**src/rtl/click_decoder.sv**
```systemverilog
// +-----------------------------------------------------------------------------+
// | click_decoder: classifies button activity as single/double/triple/long.     |
// | Revision: 1.0                                                               |
// +-----------------------------------------------------------------------------+
`default_nettype none

module click_decoder #(
  parameter int GAP_CYCLES  = 25000000,
  parameter int LONG_CYCLES = 100000000,
  parameter int TW          = 27
) (
  input  logic          clk,
  input  logic          reset,
  input  logic          press,
  input  logic          held,
  output logic          single_click,
  output logic          double_click,
  output logic          triple_click,
  output logic          long_press,
  output logic          busy,
  output logic [1:0]    click_cnt
);

  typedef enum logic [1:0] {
    IDLE    = 2'd0,
    HOLD    = 2'd1,
    GAP     = 2'd2,
    RELEASE = 2'd3
  } state_t;

  localparam logic [TW-1:0] C_LONG_LAST = TW'(LONG_CYCLES - 1);
  localparam logic [TW-1:0] C_GAP_LAST  = TW'(GAP_CYCLES - 1);

  state_t          r_state;
  logic [TW-1:0]   r_timer;

  always_ff @(posedge clk) begin
    if (reset) begin
      r_state      <= IDLE;
      r_timer      <= '0;
      click_cnt    <= 2'd0;
      busy         <= 1'b0;
      single_click <= 1'b0;
      double_click <= 1'b0;
      triple_click <= 1'b0;
      long_press   <= 1'b0;
    end else begin
      single_click <= 1'b0;
      double_click <= 1'b0;
      triple_click <= 1'b0;
      long_press   <= 1'b0;

      case (r_state)
        IDLE: begin
          if (press) begin
            r_state   <= HOLD;
            click_cnt <= 2'd1;
            r_timer   <= '0;
            busy      <= 1'b1;
          end
        end

        HOLD: begin
          if (held) begin
            // Only the first press of a sequence may become a long press;
            // later presses just park the timer at the threshold.
            if (click_cnt == 2'd1 && r_timer == C_LONG_LAST) begin
              long_press <= 1'b1;
              r_state    <= RELEASE;
            end else if (r_timer != C_LONG_LAST) begin
              r_timer <= r_timer + 1'b1;
            end
          end else if (click_cnt == 2'd3) begin
            triple_click <= 1'b1;
            r_state      <= IDLE;
            click_cnt    <= 2'd0;
            r_timer      <= '0;
            busy         <= 1'b0;
          end else begin
            r_state <= GAP;
            r_timer <= '0;
          end
        end

        GAP: begin
          // A press on the expiry cycle extends the sequence instead of closing it.
          if (press) begin
            click_cnt <= click_cnt + 2'd1;
            r_state   <= HOLD;
            r_timer   <= '0;
          end else if (r_timer == C_GAP_LAST) begin
            single_click <= (click_cnt == 2'd1);
            double_click <= (click_cnt == 2'd2);
            r_state      <= IDLE;
            click_cnt    <= 2'd0;
            r_timer      <= '0;
            busy         <= 1'b0;
          end else begin
            r_timer <= r_timer + 1'b1;
          end
        end

        RELEASE: begin
          if (!held) begin
            r_state   <= IDLE;
            click_cnt <= 2'd0;
            r_timer   <= '0;
            busy      <= 1'b0;
          end
        end

        default: begin
          r_state   <= IDLE;
          click_cnt <= 2'd0;
          r_timer   <= '0;
          busy      <= 1'b0;
        end
      endcase
    end
  end

endmodule

`default_nettype wire

```
**config.mk**
```make
export PLATFORM = asap7
export DESIGN_NAME = click_decoder
export DESIGN_NICKNAME = d
export VERILOG_FILES = /design/src/rtl/click_decoder.sv
export SDC_FILE = /design/constraint.sdc
export NUM_CORES = 1
export LEC_CHECK = 0
export ABC_AREA = 1
export BUFFER_PORTS_ARGS = -buffer_cell BUFx2_ASAP7_75t_R
export CORE_ASPECT_RATIO = 0.8
export CORE_MARGIN = 3
export CORE_UTILIZATION = 40
export CORNER = BC
export CTS_BUF_LIST = BUFx8_ASAP7_75t_R
export DETAILED_ROUTE_END_ITERATION = 7
export PLACE_DENSITY = 0.59
export SYNTH_ARGS = -nofsm -noshare
export SYNTH_HDL_FRONTEND = slang
export SYNTH_SLANG_ARGS = --single-unit
```
**constraint.sdc**
```tcl
# times in ps, capacitances in fF
create_clock -name clk -period 620 [get_ports clk]
set_input_delay 93 -clock clk [delete_from_list [all_inputs] [get_ports clk]]
set_output_delay 93 -clock clk [all_outputs]
set_load 0.5 [all_outputs]
```
**asap7_excerpts/config.mk**
```make
# From asap7/config.mk (excerpt)
# A value set with ?= is a default, which the design's own settings replace.
export DONT_USE_CELLS          = *x1p*_ASAP7* *xp*_ASAP7*
export DONT_USE_CELLS          += SDF* ICG*
export MIN_ROUTING_LAYER       ?= M2
export MIN_CLK_ROUTING_LAYER   ?= M4
export MAX_ROUTING_LAYER       ?= M7
```
**asap7_excerpts/tech.lef**
```lef
# From asap7/lef/asap7_tech_1x_201209.lef (excerpt)
LAYER M2
  TYPE ROUTING ;
  DIRECTION HORIZONTAL ;
  WIDTH 0.018 ;
  PITCH 0.045 0.036 ;
END M2
LAYER M3
  TYPE ROUTING ;
  DIRECTION VERTICAL ;
  PITCH 0.036 ;
  WIDTH 0.018 ;
END M3
LAYER M4
  TYPE ROUTING ;
  DIRECTION HORIZONTAL ;
  PITCH 0.048 ;
  WIDTH 0.024 ;
END M4
LAYER M5
  TYPE ROUTING ;
  DIRECTION VERTICAL ;
  PITCH 0.048 ;
  WIDTH 0.024 ;
END M5
LAYER M6
  TYPE ROUTING ;
  DIRECTION HORIZONTAL ;
  PITCH 0.064 ;
  WIDTH 0.032 ;
END M6
LAYER M7
  TYPE ROUTING ;
  DIRECTION VERTICAL ;
  PITCH 0.064 ;
  WIDTH 0.032 ;
  TYPE ROUTING ;
  DIRECTION VERTICAL ;
END M7
# From asap7/lef/asap7sc7p5t_28_R_1x_220121a.lef (excerpt)
SITE asap7sc7p5t
  CLASS CORE ;
  SIZE 0.054 BY 0.270 ;
END asap7sc7p5t
```
**asap7_excerpts/setRC.tcl**
```tcl
# From asap7/setRC.tcl (excerpt)
# Resistance in kohm and capacitance in fF, per um of wire. Final timing uses extracted values instead.
set_layer_rc -layer M2 -resistance 4.62311E-02 -capacitance 1.84542E-01
set_layer_rc -layer M3 -resistance 3.63251E-02 -capacitance 1.53955E-01
set_layer_rc -layer M4 -resistance 2.03083E-02 -capacitance 1.89434E-01
set_layer_rc -layer M5 -resistance 1.93005E-02 -capacitance 1.71593E-01
set_layer_rc -layer M6 -resistance 1.18619E-02 -capacitance 1.76146E-01
set_layer_rc -layer M7 -resistance 1.25311E-02 -capacitance 1.47030E-01
set_wire_rc -signal -resistance 3.23151E-02 -capacitance 1.73323E-01
set_wire_rc -clock -resistance 5.13971E-02 -capacitance 1.44549E-01
```
**asap7_excerpts/cells.lib**
```liberty
/* An excerpt, not the whole library; the values are those that the flow read. Cells: for some kinds
   of gate, the type with the most total area after synthesis (run 1). Some cells of the worst setup
   path after layout (run 1) are included. Some of that path's arcs have their delay table, with
   only the index points near the path's slews and loads. Units and nominal conditions, the same in
   each file, are given once. Everything else is left out. */
/* asap7/lib/NLDM/asap7sc7p5t_AO_RVT_FF_nldm_211120.lib.gz */
library (asap7sc7p5t_AO_RVT_FF_nldm_211120) {
  delay_model : table_lookup;
  capacitive_load_unit (1,ff);
  leakage_power_unit : "1pW";
  time_unit : "1ps";
  voltage_unit : "1V";
  nom_temperature : 0;
  nom_voltage : 0.77;
  operating_conditions (PVT_0P77V_0C) {
    process : 1;
    temperature : 0;
    voltage : 0.77;
  }
  lu_table_template (delay_template_7x7_x1) {
    variable_1 : input_net_transition;
    variable_2 : total_output_net_capacitance;
  }
  cell (AOI21x1_ASAP7_75t_R) {
    area : 0.11664;
    leakage_power () {
      value : 80.7926;
    }
    pin (Y) {
      direction : output;
      function : "(!A1 * !B) + (!A2 * !B)";
      timing () {
        related_pin : "A2";
        timing_sense : negative_unate;
        timing_type : combinational;
        cell_rise (delay_template_7x7_x1) {
          index_1 ("10, 20, 40");
          index_2 ("0.36, 0.72, 1.44");
          values ( \
            "7.76555, 8.77546, 10.6628", \
            "9.39493, 10.5845, 12.7651", \
            "11.7534, 13.1869, 15.8286" \
          );
        }
      }
    }
    pin (A1) {
      direction : input;
      capacitance : 1.23979;
      rise_capacitance : 1.22328;
      fall_capacitance : 1.23979;
    }
    pin (A2) {
      direction : input;
      capacitance : 1.08977;
      rise_capacitance : 1.08884;
      fall_capacitance : 1.08977;
    }
    pin (B) {
      direction : input;
      capacitance : 1.24162;
      rise_capacitance : 1.24162;
      fall_capacitance : 1.23913;
    }
  }
}
/* asap7/lib/NLDM/asap7sc7p5t_INVBUF_RVT_FF_nldm_220122.lib.gz */
library (asap7sc7p5t_INVBUF_RVT_FF_nldm_211120) {
  lu_table_template (delay_template_7x7_x1) {
    variable_1 : input_net_transition;
    variable_2 : total_output_net_capacitance;
  }
  cell (INVx1_ASAP7_75t_R) {
    area : 0.04374;
    pin (Y) {
      direction : output;
      function : "!A";
      timing () {
        related_pin : "A";
        timing_sense : negative_unate;
        timing_type : combinational;
        cell_rise (delay_template_7x7_x1) {
          index_1 ("20, 40");
          index_2 ("5.76, 11.52");
          values ( \
            "23.6779, 38.7117", \
            "30.6086, 45.8807" \
          );
        }
        cell_fall (delay_template_7x7_x1) {
          index_1 ("40, 80, 160");
          index_2 ("1.44, 2.88");
          values ( \
            "13.0167, 18.6943", \
            "16.525, 24.021", \
            "20.6049, 30.6629" \
          );
        }
      }
    }
    pin (A) {
      direction : input;
      capacitance : 0.683716;
      rise_capacitance : 0.683678;
      fall_capacitance : 0.683716;
    }
  }
}
/* asap7/lib/NLDM/asap7sc7p5t_OA_RVT_FF_nldm_211120.lib.gz */
library (asap7sc7p5t_OA_RVT_FF_nldm_211120) {
  lu_table_template (delay_template_7x7_x1) {
    variable_1 : input_net_transition;
    variable_2 : total_output_net_capacitance;
  }
  cell (OAI21x1_ASAP7_75t_R) {
    area : 0.11664;
    pin (Y) {
      direction : output;
      function : "(!A1 * !A2) + (!B)";
      timing () {
        related_pin : "A1";
        timing_sense : negative_unate;
        timing_type : combinational;
        cell_rise (delay_template_7x7_x1) {
          index_1 ("20, 40");
          index_2 ("23.04, 46.08");
          values ( \
            "68.9281, 127.262", \
            "75.3441, 133.735" \
          );
        }
      }
    }
    pin (A1) {
      direction : input;
      capacitance : 1.23921;
      rise_capacitance : 1.23921;
      fall_capacitance : 1.22492;
    }
    pin (A2) {
      direction : input;
      capacitance : 1.07892;
      rise_capacitance : 1.07761;
      fall_capacitance : 1.07892;
    }
    pin (B) {
      direction : input;
      capacitance : 1.37889;
      rise_capacitance : 1.37827;
      fall_capacitance : 1.37889;
    }
  }
}
/* asap7/lib/NLDM/asap7sc7p5t_SIMPLE_RVT_FF_nldm_211120.lib.gz */
library (asap7sc7p5t_SIMPLE_RVT_FF_nldm_250407) {
  lu_table_template (delay_template_7x7) {
    variable_1 : input_net_transition;
    variable_2 : total_output_net_capacitance;
  }
  cell (NAND2x1_ASAP7_75t_R) {
    area : 0.08748;
    cell_leakage_power : 73.0228;
    leakage_power () {
      value : 73.0228;
    }
    pin (Y) {
      direction : output;
      function : "(!A) + (!B)";
      timing () {
        related_pin : "B";
        timing_sense : negative_unate;
        timing_type : combinational;
        cell_fall (delay_template_7x7) {
          index_1 ("20, 40, 80, 160, 320");
          index_2 ("0.72, 1.44, 2.88");
          values ( \
            "7.52647, 9.95867, 13.8238", \
            "9.01385, 12.2779, 17.3905", \
            "10.4924, 14.7092, 21.5665", \
            "11.2839, 16.9624, 26.0131", \
            "10.0819, 17.6799, 29.8127" \
          );
        }
      }
    }
    pin (A) {
      direction : input;
      capacitance : 1.07898;
      rise_capacitance : 1.07898;
      fall_capacitance : 1.04531;
    }
    pin (B) {
      direction : input;
      capacitance : 1.08055;
      rise_capacitance : 1.07894;
      fall_capacitance : 1.08055;
    }
  }
  cell (NOR2x1_ASAP7_75t_R) {
    area : 0.08748;
    pin (Y) {
      direction : output;
      function : "(!A * !B)";
      timing () {
        related_pin : "B";
        timing_sense : negative_unate;
        timing_type : combinational;
        cell_rise (delay_template_7x7) {
          index_1 ("10, 20, 40");
          index_2 ("5.76, 11.52");
          values ( \
            "20.7021, 35.4657", \
            "23.8618, 38.6546", \
            "30.0901, 45.1159" \
          );
        }
      }
    }
    pin (A) {
      direction : input;
      capacitance : 1.08944;
      rise_capacitance : 1.05275;
      fall_capacitance : 1.08944;
    }
    pin (B) {
      direction : input;
      capacitance : 1.10419;
      rise_capacitance : 1.10419;
      fall_capacitance : 1.10223;
    }
  }
}
/* asap7/lib/NLDM/asap7sc7p5t_SEQ_RVT_FF_nldm_220123.lib */
library (asap7sc7p5t_SEQ_RVT_FF_nldm_220123) {
  lu_table_template (delay_template_7x7) {
    variable_1 : input_net_transition;
    variable_2 : total_output_net_capacitance;
  }
  cell (DFFHQNx1_ASAP7_75t_R) {
    area : 0.2916;
    leakage_power () {
      value : 150.698;
    }
    pin (QN) {
      direction : output;
      function : "IQN";
      timing () {
        related_pin : "CLK";
        timing_sense : non_unate;
        timing_type : rising_edge;
        cell_fall (delay_template_7x7) {
          index_1 ("5, 10, 20, 40");
          index_2 ("1.44, 2.88");
          values ( \
            "35.789, 41.5655", \
            "37.3171, 43.095", \
            "40.0331, 45.8049", \
            "43.9543, 49.7248" \
          );
        }
      }
    }
    pin (CLK) {
      direction : input;
      capacitance : 0.52201;
      rise_capacitance : 0.517449;
      fall_capacitance : 0.52201;
    }
    pin (D) {
      direction : input;
      capacitance : 0.62135;
      rise_capacitance : 0.62135;
      fall_capacitance : 0.619256;
    }
    ff (IQN,IQNN) {
      clocked_on : "CLK";
      next_state : "!D";
    }
  }
}
```
* Word level (Yosys, flattened, before mapping)
Cells that the tools add are included.
** Storage, ports and cells
- Register bits :: 36
- Bits in latches :: 0
- Memory bits (writable) :: 0
- Bits in read-only memories :: 0
- Input bits :: 4
- Output and inout bits :: 7
- Word-level logic and storage cells :: 71
- Memories :: 0
** Operators by class
- $add $sub $neg :: 2
- Multipliers :: 0
- Divide/modulo/power cells :: 0
- Magnitude comparators :: 0
- Equality and inequality tests :: 19
- Shifts and indexed selects :: 0
- Muxes and demuxes :: 29
- Bitwise gates (word level) :: 4
- Reduce and logical (&&, ||, !) cells :: 9
** Operators by type and width (number)
- $mux 27 :: 7
- $pmux 27 s4 :: 1
- $add 27x1->27 const B :: 1
- $eq 27x25->1 const B :: 1
- $eq 27x27->1 const B :: 1
- $ne 27x27->1 const B :: 1
- $mux 2 :: 10
- $pmux 2 s4 :: 2
- $ne 2x2->1 const B :: 6
- $ne 3x3->1 const B :: 4
- $eq 2x2->1 const B :: 4
- $mux 1 :: 8
- $reduce_and 4->1 :: 2
- $reduce_and 6->1 :: 1
- $reduce_or 3->1 :: 2
- $reduce_and 5->1 :: 1
- $eq 2x1->1 const B :: 2
- $not 1->1 :: 4
- $pmux 1 s4 :: 1
- $reduce_or 4->1 :: 1
- $add 2x1->2 const B :: 1
- $logic_not 2->1 :: 1
- $logic_and 1x1->1 :: 1

* Longest topological paths before layout
Gate-level depths: netlist (run 1).
- Depth in word-level cells :: 5
- Depth in mapped cells :: 12
- Gate-level depth less buffers :: 10

* Worst setup path after synthesis (run 1)
No wires, ideal clock.
- Kind :: input port to flip-flop
- Start point :: input press
- End point :: register r_timer[15]
- Setup time :: 15.1 ps
- Arrival :: 210.1 ps
- Required time :: 604.9 ps
- Setup slack :: 394.8 ps
- Stages on the path :: 8
- Buffers on the path :: 1
- Path through :: INVx1 > NAND2x1 > AO21x1 > INVx1 > AOI21x1 > BUFx6f > NAND3x1 > AOI21x1
** On the way
- Word-level cells in the longest chain between the ends :: 2
- Elaborated cells between the ends (all ways) :: 4
- Classes of those cells :: 1 x eq/ne; 2 x mux; 1 x reduce/logical
** RTL lines
- start: declaration :: RTL line 14 : input logic press,
- $mux 27 or $ne 2x2->1 (tied branches)
- $pmux 27 s4 or $reduce_and 4->1 (tied branches)
- end signal: assignment :: RTL line 71 : r_timer <= r_timer + 1'b1;
- end signal: assignment :: RTL line 99 : r_timer <= r_timer + 1'b1;
- end: declaration :: RTL line 35 : logic [TW-1:0] r_timer;
Parallel ways exist; a longest one is shown, timed or not.
A chain may end at the register's enable or synchronous reset.

* Worst setup path in the final report (run 1)
- Start point :: register r_state[0]
- End point :: register r_timer[10]
** On the way
- Word-level cells in the longest chain between the ends :: 3
- Elaborated cells between the ends (all ways) :: 10
- Classes of those cells :: 7 x eq/ne; 1 x mux; 2 x reduce/logical
** RTL lines
- start: declaration :: RTL line 34 : state_t r_state;
- start signal: assignment :: RTL line 39 : r_state <= IDLE;
- start signal: assignment :: RTL line 56 : r_state <= HOLD;
- start signal: assignment :: RTL line 69 : r_state <= RELEASE;
- $eq 2x1->1, or another cell as far along :: RTL line 53 : case (r_state)
- $ne 3x3->1 (no source line) or $ne 2x2->1 (tied branches)
- $reduce_and 4->1 (no source line)
Parallel ways exist; a longest one is shown, timed or not.

* The excerpt's cells in the synthesized netlist (run 1)
** Cells by type
- DFFHQNx1 :: number 36, area of all instances 10.498 um^2
- NAND2x1 :: number 60, area of all instances 5.249 um^2
- AOI21x1 :: number 40, area of all instances 4.666 um^2
- NOR2x1 :: number 40, area of all instances 3.499 um^2
- INVx1 :: number 56, area of all instances 2.449 um^2
- OAI21x1 :: number 17, area of all instances 1.983 um^2
- other types (25) :: number 108, area of all instances 13.618 um^2
- all cells :: number 357, area of all instances 41.961 um^2

* Cell delays on the worst setup path of the routed design (run 1)
With extracted wires. A load is pins plus wire; the timer also models wire resistance, so a delay can differ from the table's value at that load.
** Start of the path
- Kind :: flip-flop to flip-flop
- Clock arrival at the launching flip-flop :: 36.8 ps
** Arcs
- DFFHQNx1 :: pins CLK to QN, edge in and out rise to fall, wire delay to the input 0.0 ps, slew at the input 12.5 ps, fanout 4, load capacitance 2.81 fF, cell delay 43.4 ps, arrival at the output 80.2 ps
- INVx1 :: pins A to Y, edge in and out fall to rise, wire delay to the input 0.3 ps, slew at the input 24.7 ps, fanout 5, load capacitance 6.26 fF, cell delay 26.3 ps, arrival at the output 106.8 ps
- NAND2x1 :: pins B to Y, edge in and out rise to fall, wire delay to the input 0.8 ps, slew at the input 42.2 ps, fanout 2, load capacitance 1.85 fF, cell delay 13.9 ps, arrival at the output 121.4 ps
- NOR2x1 :: pins B to Y, edge in and out fall to rise, wire delay to the input 0.1 ps, slew at the input 18.7 ps, fanout 6, load capacitance 6.30 fF, cell delay 24.5 ps, arrival at the output 146.0 ps
- INVx1 :: pins A to Y, edge in and out rise to fall, wire delay to the input 0.6 ps, slew at the input 41.8 ps, fanout 2, load capacitance 2.66 fF, cell delay 17.9 ps, arrival at the output 164.5 ps
- OAI21x1 :: pins A1 to Y, edge in and out fall to rise, wire delay to the input 0.2 ps, slew at the input 22.9 ps, fanout 23, load capacitance 29.05 fF, cell delay 80.9 ps, arrival at the output 245.6 ps
- NAND2x1 :: pins B to Y, edge in and out rise to fall, wire delay to the input 11.0 ps, slew at the input 185.1 ps, fanout 1, load capacitance 1.24 fF, cell delay 15.4 ps, arrival at the output 272.0 ps
- AOI21x1 :: pins A2 to Y, edge in and out fall to rise, wire delay to the input 0.1 ps, slew at the input 31.5 ps, fanout 1, load capacitance 0.67 fF, cell delay 11.9 ps, arrival at the output 284.0 ps
** End of the path
- Arrival :: 284.0 ps
- Required time :: 643.3 ps
- Setup slack :: 359.3 ps

==> results by stage, run 1 <==
Place:
- After detailed placement, the design holds a cell count of 419.
- The global placer's final weighted congestion is 0.555.
- The count of buffers added on input and output ports is 10.
- The post-DP HPWL is 569 microns.

Run:
- Across the run, the number of max-cap violations was 0.

Final layout:
- At the end of the flow, the number of nets in the layout was 364.
- The area growth from synthesis to layout is 5.49%.
- Fill cells in the final layout number 545.
- The repair_antennas step left the layout with diodes totalling 0.
- For this run, the number of standard cells in the final layout without fillers is 426.
- Summing all multi-input logic gate instances after layout gives 27.1 sq um.
- The fraction of final layout cells sized beyond drive strength 1 is 17.5%.
- The sequential cell area is 10.5 sq um.

Power and ir drop:
- The analysis attributes to cell leakage a power of 25.5 nW.
- Total power for the finished layout comes to 0.000297 W.
- The power per unit of standard cell area is 6710 mW/mm^2.
- The worst-case IR drop observed on VDD is 2.13 mV.

Clock network:
- The number of buffers between clock root and the deepest sink is 2.
- The tree is rooted in a BUFx8.
- The number of buffers created by CTS is 5.
- At the later pin of the worst-skew pair, clock insertion delay measures 37 ps.
- The CTS tree is built.
- The clock-pin slew of the registers on the worst-case setup and hold paths is 13 ps.
- The post-CTS resize count is 0.
- The count of H-tree levels built during CTS is 2.
- Clock tree synthesis found a total of 36 sinks.
- The count of hold-fix buffers inserted at cts is 0.
- In this run the post-CTS setup repair buffer count came out at 0.

Timing:
- The slew at the pin with the worst max-slew slack is 185 ps.
- Setup total negative slack on the finished layout was measured at 0 ps.
- The clock arrives with 2.31 ps of skew.
- Setup repair after global routing left no endpoint under its margin.
- The number of max-slew violations in the final report is 0.
- The maximum clock rate is 3.84 GHz.
- The share of the clock period used by the worst path is 42.0%.
- Setup violations remaining at the end of the flow were counted as 0.
- The final critical delay including setup and external delays is 261 ps.
- Headroom to the max-slew limit came out at 42.1%.
- The number of failing hold endpoints at the final stage was 0.

Route:
- In the routed design, unresolved DRC markers number 0.
- The routed design has 721 microns of wire.
- The first TritonRoute pass finished after 2 iterations.
- The post-route antenna net violation count is 0.
- After detailed routing, the average wire length per cell comes to 1.69 microns.
- The detail-routed via count per cell is 6.14.
- The via count is 2617.
- Detailed routing placed a total of 36 microns of wire on M4.
- The detailed router put a total of 375 microns of wire on M2.
- Summed over all nets, wire length on M3 after detailed routing comes to 295 microns.
- The first-iteration detailed-routing DRC count is 35.

GRT:
- The overall fraction of global-route tracks in use is 3.43%.
- The overflow left after global routing is 0.
- The first-pass GRT wire length is 1160 microns.
- Entering global routing, the biggest net connects 26 pins.
- The via count of the first global-routing pass was 2322.

Die:
- The die span in x is 17.5 microns.
- The core area is 102 sq um.
- The die covers 265 sq um.
- The initial utilization of the core area, before any placement, comes to 41.3%.
- The count of pins on the block boundary is 11.
- In this run the vertical extent of the chip is 15.2 microns.
- The floorplan has 33 rows.

Critical path:
- STA puts the critical path data arrival time at 284 ps.
- The endpoint class of the critical path is a flip-flop.
- At the worst endpoint, the required time is 643 ps.
- Of all nets on the critical path, the largest fanout is 23.
- The critical setup path kind is flip-flop to flip-flop.
- The critical path goes through INVx1 > NAND2x1 > NOR2x1 > INVx1 > OAI21x1 > NAND2x1 > AOI21x1.
- The kind of start point of the critical path is a flip-flop.
- For this design, the slowest cell found on the critical path is OAI21x1.
- In this design, the stage delay of the slowest critical-path cell is 81 ps.

Synth:
- The number of synthesis warnings is 1.
- For this run, asynchronously set or reset flops after synthesis account for 0%.
- The synthesized area per cell is 0.118 sq um.
- Counting distinct cell types in the post-synthesis netlist gives 31.
- The post-synthesis sequential element count is 36.
- The synthesized netlist occupies a cell area of 42.0 sq um.
- Sequential elements use 25.0% of the synthesized area.
- The synthesized netlist net count is 361.
- The commonest register cell after synthesis is DFFHQNx1.
- The post-synthesis instance total is 357.

Outcome:
- The flow ran to the end, and the final reports show no timing, DRC or antenna violations.

Worst hold path:
- The path type of the worst min-delay path is flip-flop to flip-flop.
## cells in the final DEF (no fill, tap or decap)
cell type  synthesis  final
AND2x2             9      9
INVx3              2      2
AOI21x1           40     40
AND3x1            11     11
BUFx6f             5      1
AND2x4             1      1
BUFx8              0      7
OAI21x1           17     17
XOR2x2            12     12
NAND3x2            1      1
OA21x2             2      2
NOR2x1            40     40
BUFx2              6     10
OR2x2              5      5
NAND2x1           60     60
OR3x1              2      2
NOR3x2             1      1
NOR3x1             5      5
NOR2x2             6      6
NAND2x2            4      4
AND5x1             1      1
OR4x1              1      1
DFFHQNx1          36     36
INVx1             56     56
AO21x1             8      8
AND4x2             1      1
NAND3x1           19     19
INVx4              1      1
AND4x1             1      1
## state kept, by name (all words and copies together) (netlist names)
signal and count:
busy 1, triple_click 1, long_press 1, single_click 1
r_timer 27, double_click 1, click_cnt 2, r_state 2
## where the power goes
part / switching (W) / total, W / internal (W)
sequential: 0.00000750 / 0.000104 / 0.0000969
combinational: 0.0000790 / 0.000111 / 0.0000319
clock: 0.0000309 / 0.0000818 / 0.0000509
## area by class of cell
class	instances	area share, %
Clock buffer	7	2.77
Timing Repair Buffer	11	1.98
Multi-Input combinational cell	247	61.1
Inverter	59	6.06
Sequential cell	36	23.7
Tap cell	66	4.35
## cells by family after synthesis
kind of cell	Yosys count	synth area share [%]
flip-flops	36	25.0
XOR/XNOR	12	4.59
AO/OA/AOI/OAI	67	18.0
buffers and inverters	74	10.5
AND/OR/NAND/NOR	168	41.9
## routing by layer
metal / track usage [%] / share of wire (%) / vias to the layer above
M1: - / - / 1114
M2: 9.26 / 52 / 1429
M3: 5.45 / 41 / 61
M4: 1.20 / 5.0 / 13
M5: 0.808 / 1.9 / 0
M6: 0 / 0 / 0
M7: 0 / 0 / -
## per-stage QoR
stage | hold WS [ps] | setup slack [ps] | cell area (sq um) | utilization (%)
after floorplan | 44.2 | 395 | 42.0 | -
after global placement | 45.2 | 323 | 42.9 | 42.3
after detailed placement | 45.3 | 322 | 43.0 | 42.4
after CTS | 46.6 | 360 | 44.3 | 43.6
after global routing | 47.3 | 348 | 44.3 | 43.6
final | 46.2 | 359 | 44.3 | 43.6
## Yosys cell counts (all sizes together), types with 5 or more instances
cell type  instances  area share, %
AND2              10            2.2
AND3              11            2.3
AO21               8            1.7
AOI21             40             11
BUF               15            4.1
DFFHQN            36             25
INV               59            6.4
NAND2             64             14
NAND3             20            8.0
NOR2              46             10
NOR3               6            2.6
OAI21             17            4.7
OR2                5            1.0
XOR2              12            4.6
## worst paths after layout
path,startpoint,end,slack (ps),cells past startpoint
setup / recovery,r_state[0],r_timer[10],359,7
hold / removal,click_cnt[1],click_cnt[1],46,2
setup reg to reg,r_state[0],r_timer[10],359,7
hold reg to reg,click_cnt[1],click_cnt[1],46,2
## worst max-delay path, delay by kind of cell, from the launching register on
family	cells	cell delay [ps]
AO/OA/AOI/OAI	2	93
buffers and inverters	2	44
AND/OR/NAND/NOR	3	54
flip-flops	1	43
(Power assumes the default switching activity.)
==> inputs of run 2 (changes only) <==
Settings changed: PLACE_DENSITY 0.59 to 0.61.
Clock period 620 ps to 230 ps, I/O delays scaled along.
==> results by stage, run 2 (synthesis gave the netlist of run 1 again) <==
Outcome:
- The run finished with clean final reports.

Final layout:
- More flip-flops sit in one register than any other, and that register is r_timer.
- The antenna diode count is 0 (unchanged).
- The library cell used most frequently in the layout, excluding fill and tap cells, is NAND2x1.
- The sequential cell area is 10.5 sq um (unchanged).
- The fraction of final layout cells sized beyond drive strength 1 came to 21.2% (+3.7 points).
- The library cells used most frequently in the layout, excluding fill and tap cells, are NAND2x1, INVx1, NOR2x1, AOI21x1, DFFHQNx1.
- The net total in the final layout is 380 (+4.4%).
- The combined area of the multi-input logic cells came to 27.1 sq um (unchanged).
- The total of fill cells in the finished design is 507 (-7.0%).
- The area growth from synthesis to layout is 8.37%.
- The number of flip-flops in the largest register is 27 (unchanged).
- The design area came to 45.5 sq um (+2.7%).
- The largest registers in the layout are r_timer (27), click_cnt (2), r_state (2).

Clock network:
- The count of hold-fix buffers inserted at cts is 0 (unchanged).
- The number of buffers created by CTS came to 5 (unchanged).
- The post-CTS resize count is 0 (unchanged).
- The clock-pin slew of the registers on the worst-case setup and hold paths came to 13 ps (about the same).
- The CTS tree is built.
- The number of sinks driven by the clock tree is 36 (unchanged).
- The cell chosen for the clock root is BUFx8.
- The clock latency on the worst-skew pair came to 37 ps (about the same).
- The number of buffers between clock root and the deepest sink came to 2 (unchanged).
- The count of H-tree levels built during CTS is 2 (unchanged).
- The setup fix buffers added after clock tree synthesis is 0 (unchanged).

Critical path:
- The longest individual stage delay on the worst path was 54 ps (-27 ps).
- The worst setup path is of the flip-flop to flip-flop kind.
- The arrival time of data at the critical path endpoint is 241 ps (-43 ps).
- STA classifies the critical path endpoint as a flip-flop.
- The kind of start point of the critical path is a flip-flop.
- The critical-path maximum fanout is 11 (-52%).
- The required time of the critical path is 256 ps (-388 ps).
- The signal on the critical path passes through NAND2x1 > INVx1 > AO21x1 > INVx1 > AOI21x1 > BUFx3 > OR2x2 > AOI21x1.
- Broken down by cell family, the worst path's largest delay share belongs to buffers and inverters.
- The number of buffers and inverters on the critical path is 3 (+1).
- For this design, the slowest cell found on the critical path is DFFHQNx1.

Timing:
- Setup repair after global routing left no endpoint under its margin.
- The clock tree skew after final layout is 2.42 ps (+0.109 ps).
- The worst hold slack after final layout was 18.4 ps (-27.8 ps).
- The number of failing setup endpoints in the final timing report is 0 (unchanged).
- The remaining max-slew budget at the tightest pin was 82.7% (+41 points).
- The number of failing hold endpoints at the final stage is 0 (unchanged).
- The maximum clock rate was 4.64 GHz (+21%).
- The share of the clock period used by the worst path is 93.7% (+52 points).
- The final critical delay including setup and external delays is 216 ps (-45.1 ps).
- The slew at the pin with the worst max-slew slack was 55.2 ps (-130 ps).
- The number of max-slew violations in the final report was 0 (unchanged).
- The final total negative setup slack is 0 ps (unchanged).

Run:
- The max-cap check violation count is 0 (unchanged).

Die:
- The die footprint came to 265 sq um (unchanged).
- The core area is 102 sq um (unchanged).
- The starting density of the core is 41.3% (unchanged).
- The number of rows created at floorplan is 33 (unchanged).
- The die outline height is 15.2 microns (unchanged).
- The count of pins on the block boundary came to 11 (unchanged).
- The die span in x is 17.5 microns (unchanged).

GRT:
- The via count of the first global-routing pass is 2595 (+12%).
- The overflow left after global routing is 0 (unchanged).
- The first-pass GRT wire length is 1240 microns (+6.9%).
- The overall fraction of global-route tracks in use was 3.56% (+0.14 points).
- The maximum number of pins on one net before global-route repair is 15 (-42%).

Route:
- The total iterations of the first detailed-routing run came to 3 (+1).
- The routed length on M4 is 56 microns (+56%).
- The final wirelength came to 751 microns (+4.2%).
- The average wire per cell in the routed design is 1.70 microns (+0.16%).
- The post-route antenna net violation count is 0 (unchanged).
- The first-iteration detailed-routing DRC count is 57 (+63%).
- The via count is 2761 (+5.5%).
- The wire length on M3 is 326 microns (+11%).
- The wire length on M2 was 354 microns (-5.6%).
- The residual DRC count came to 0 (unchanged).
- The detail-routed via count per cell is 6.23 (+1.5%).

Place:
- The post-DP HPWL is 601 microns (+5.7%).
- The global placer's final weighted congestion is 0.554 (-0.11%).
- The number of I/O port buffers was 10 (unchanged).
- The total cell area at the placement stage is 44.4 sq um (+3.1%).

Power and ir drop:
- The reported leakage power is 27.1 nW (+6.2%).
- The total design power is 0.000808 W (+170%).
- The net switching power is 0.000335 W (+180%).
- The share of total power consumed by net switching is 41.4% (+1.9 points).
- The share of total power in sequential cells is 34.6% (-0.5 points).
- The internal power component is 0.000474 W (+160%).
- The worst vdd rail ir drop was 4.36 mV (+100%).
- The share of total power in combinational logic is 40.7% (+3.4 points).
- The power per unit of standard cell area came to 17800 mW/mm^2 (+160%).
- The clock power share was 24.7% (-2.8 points).

Worst hold path:
- The path type of the worst min-delay path is primary input to flip-flop.
==> run 2: changes by cell type in the layout (fill, tap and decap cells not counted) <==
cell,delta
BUFx3,+17
BUFx6f,-1
INVx3,+3
BUFx8,-2
==> run 2: layout make-up <==
type	count	area share, %
flip-flops and latches	36	23.1
multi-input cells	247	59.5
repair buffers	27	4.87
well taps	66	4.23
clock buffers	5	1.92
inverters	59	5.90
clock inverters	3	0.481
==> run 2: worst paths after layout <==
kind	slack [ps]	start	endpoint	depth (start not counted)
worst min-delay path	18	press	busy	3
worst max register to register	14	r_state[1]	r_timer[4]	8
worst min register to register	47	busy	busy	2
worst max-delay path	14	r_state[1]	r_timer[4]	8
==> run 2: per-layer routing <==
layer | track usage [%] | up-vias | share of wire [%]
M7 | 0 | - | 0
M3 | 6.31 | 109 | 43
M6 | 0 | 0 | 0
M5 | 0.839 | 0 | 1.9
M4 | 1.07 | 11 | 7.5
M1 | - | 1147 | -
M2 | 9.07 | 1494 | 47
==> run 2: stage by stage <==
step,cells,worst slack (ps),utilization [%]
global route,443,5.96,44.8
finish,443,14.4,44.8
global placement,435,16.3,43.7
CTS,443,16.6,44.8
floorplan,357,12.6,-
detailed placement,435,15.3,43.7
==> run 2: power by group through the flow <==
stage | Combinational [W] | Sequential [W] | Clock, W
after global placement | 0.000330 | 0.000287 | 0
final | 0.000329 | 0.000279 | 0.000200
after floorplan | 0.000298 | 0.000281 | 0
after detailed placement | 0.000330 | 0.000287 | 0
after global routing | 0.000345 | 0.000280 | 0.000210
after CTS | 0.000332 | 0.000279 | 0.000203
==> run 2: worst reg2reg max path, stage delays in order, from the launching register on <==
cell      delay (ps)
DFFHQNx1          54
NAND2x1           23
INVx1             17
AO21x1            26
INVx1             16
AOI21x1           11
BUFx3             24
OR2x2             25
AOI21x1            9
==> inputs of run 3 (changes only) <==
Settings changed: PLACE_DENSITY 0.61 to 0.59.
Clock period 230 ps to 260 ps, I/O delays scaled along.
==> results by stage, run 3 (synthesis gave the netlist of run 1 again) <==
Clock network:
- The count of hold-fix buffers inserted at cts is 0 (unchanged).
- The clock latency on the worst-skew pair came to 37 ps (about the same).
- The setup fix buffers added after clock tree synthesis is 0 (unchanged).
- The number of sinks driven by the clock tree is 36 (unchanged).
- The count of H-tree levels built during CTS is 2 (unchanged).
- The clock-pin slew of the registers on the worst-case setup and hold paths is 12 ps (-2 ps).
- The cell chosen for the clock root is BUFx8.
- The number of buffers between clock root and the deepest sink is 2 (unchanged).
- The CTS tree is built.
- The number of buffers created by CTS is 5 (unchanged).
- The post-CTS resize count is 0 (unchanged).

Critical path:
- The critical-path maximum fanout is 9 (-2).
- The worst setup path is launched from a flip-flop.
- The arrival time of data at the critical path endpoint was 261 ps (+20 ps).
- The required time of the critical path was 283 ps (+27 ps).
- The worst setup path is captured at a flip-flop.
- The critical setup path kind is flip-flop to flip-flop.

Die:
- The starting density of the core is 41.3% (unchanged).
- The core area is 102 sq um (unchanged).
- The count of pins on the block boundary is 11 (unchanged).
- The die outline height is 15.2 microns (unchanged).
- The number of rows created at floorplan was 33 (unchanged).
- The die footprint is 265 sq um (unchanged).
- The die span in x was 17.5 microns (unchanged).

Route:
- The wire length on M2 is 377 microns (+6.5%).
- The post-route antenna net violation count is 0 (unchanged).
- The first-iteration detailed-routing DRC count was 65 (+14%).
- The final wirelength came to 739 microns (-1.6%).
- The wire length on M3 is 309 microns (-5.2%).
- The detail-routed via count per cell is 6.08 (-2.5%).
- The average wire per cell in the routed design was 1.68 microns (-0.93%).
- The routed length on M4 came to 44 microns (-21%).
- The residual DRC count is 0 (unchanged).
- The total iterations of the first detailed-routing run is 2 (-1).
- The via count was 2674 (-3.2%).

Timing:
- The number of failing hold endpoints at the final stage came to 0 (unchanged).
- Setup repair after global routing left no endpoint under its margin.
- The number of max-slew violations in the final report is 0 (unchanged).
- The slew at the pin with the worst max-slew slack is 86.0 ps (+30.8 ps).
- The remaining max-slew budget at the tightest pin is 73.1% (-9.6 points).
- The number of failing setup endpoints in the final timing report came to 0 (unchanged).
- The final critical delay including setup and external delays was 238 ps (+22.7 ps).
- The clock tree skew after final layout is 2.43 ps (+0.00847 ps).
- The final total negative setup slack is 0 ps (unchanged).
- The share of the clock period used by the worst path is 91.7% (-2.1 points).
- The maximum clock rate came to 4.20 GHz (-9.5%).

Final layout:
- The top cell types in the final layout, fill and taps aside, are NAND2x1, INVx1, NOR2x1, AOI21x1, DFFHQNx1.
- The largest registers in the layout are r_timer (27), click_cnt (2), r_state (2).
- The area growth from synthesis to layout is 7.85%.
- More flip-flops sit in one register than any other, and that register is r_timer.
- The non-filler instance count after layout was 440 (-0.68%).
- The design area came to 45.3 sq um (-0.48%).
- The most frequent standard cell in the layout excluding fill and tap cells is NAND2x1.
- The antenna diode count is 0 (unchanged).
- The net total in the final layout is 377 (-0.79%).
- The total of fill cells in the finished design was 576 (+14%).
- The final core utilization came to 44.6% (-0.22 points).
- The combined area of the multi-input logic cells is 27.1 sq um (unchanged).
- The number of flip-flops in the largest register is 27 (unchanged).
- The fraction of final layout cells sized beyond drive strength 1 is 20.1% (-1.2 points).
- The sequential cell area is 10.5 sq um (unchanged).

Place:
- The total instance count after detailed placement is 432 (-0.69%).
- The global placer's final weighted congestion is 0.541 (-2.3%).
- The total cell area at the placement stage was 44.1 sq um (-0.59%).
- The number of I/O port buffers was 10 (unchanged).
- The post-DP HPWL is 602 microns (about the same).

Outcome:
- The run finished with clean final reports.

GRT:
- The maximum number of pins on one net before global-route repair is 15 (unchanged).
- The via count of the first global-routing pass is 2428 (-6.4%).
- The first-pass GRT wire length is 1210 microns (-2.7%).
- The overflow left after global routing is 0 (unchanged).
- The overall fraction of global-route tracks in use is 3.51% (-0.052 points).

Worst hold path:
- The path type of the worst min-delay path is primary input to flip-flop.

Run:
- The max-cap check violation count was 0 (unchanged).

Power and ir drop:
- The worst vdd rail ir drop is 4.42 mV (+1.5%).
- The reported leakage power is 27.0 nW (-0.37%).
- The total design power is 0.000702 W (-13%).
- The power per unit of standard cell area is 15500 mW/mm^2 (-13%).
[run 3: cell count changes in the layout (fill, tap and decap cells not counted), sizes merged]
| cell | previous run | this run |
|---|---|---|
| BUF | 32 | 30 |
| INV | 62 | 61 |
[run 3: worst paths after layout]
path              depth (start not counted)    startpoint            to  slack (ps)
hold / removal                            3         press          busy          24
setup / recovery                          9   r_timer[22]   r_timer[23]          22
setup reg to reg                          9   r_timer[22]   r_timer[23]          22
hold reg to reg                           2  click_cnt[1]  click_cnt[1]          46
[run 3: critical path, cell delays in order (launching register included)]
cell and delay (ps):
DFFHQNx1 49, INVx1 17, NAND2x1 12, NOR2x1 10
NAND2x1 12, NOR2x1 12, NAND2x2 16, AOI21x1 24
AO21x1 53, AOI21x1 18
[run 3: through the flow]
step	hold WS, ps	setup slack, ps
3_5_place_dp	45.7	24.6
3_3_place_gp	45.2	27.1
2_1_floorplan	43.9	42.6
5_1_grt	23.1	9.00
6_report	23.8	21.7
4_1_cts	22.5	21.1
[run 3: final cells by class]
type,instances,area share [%]
clock inverters,2,0.193
flip-flops and latches,36,23.2
well taps,66,4.25
clock buffers,6,2.32
repair buffers,24,4.32
multi-input cells,247,59.8
inverters,59,5.93
[run 3: report_power, final]
| group | switching, W | internal, W | total [W] |
|---|---|---|---|
| combinational | 0.000189 | 0.0000835 | 0.000272 |
| clock | 0.0000749 | 0.000106 | 0.000181 |
| sequential | 0.0000177 | 0.000231 | 0.000249 |
[run 3: metal layers]
metal,global-route usage (%),vias to the layer above,share of wire [%]
M7,0,-,0
M6,0,0,0
M5,0.579,0,1.2
M4,1.11,11,6.0
M3,5.74,84,42
M2,9.63,1438,51
M1,-,1141,-
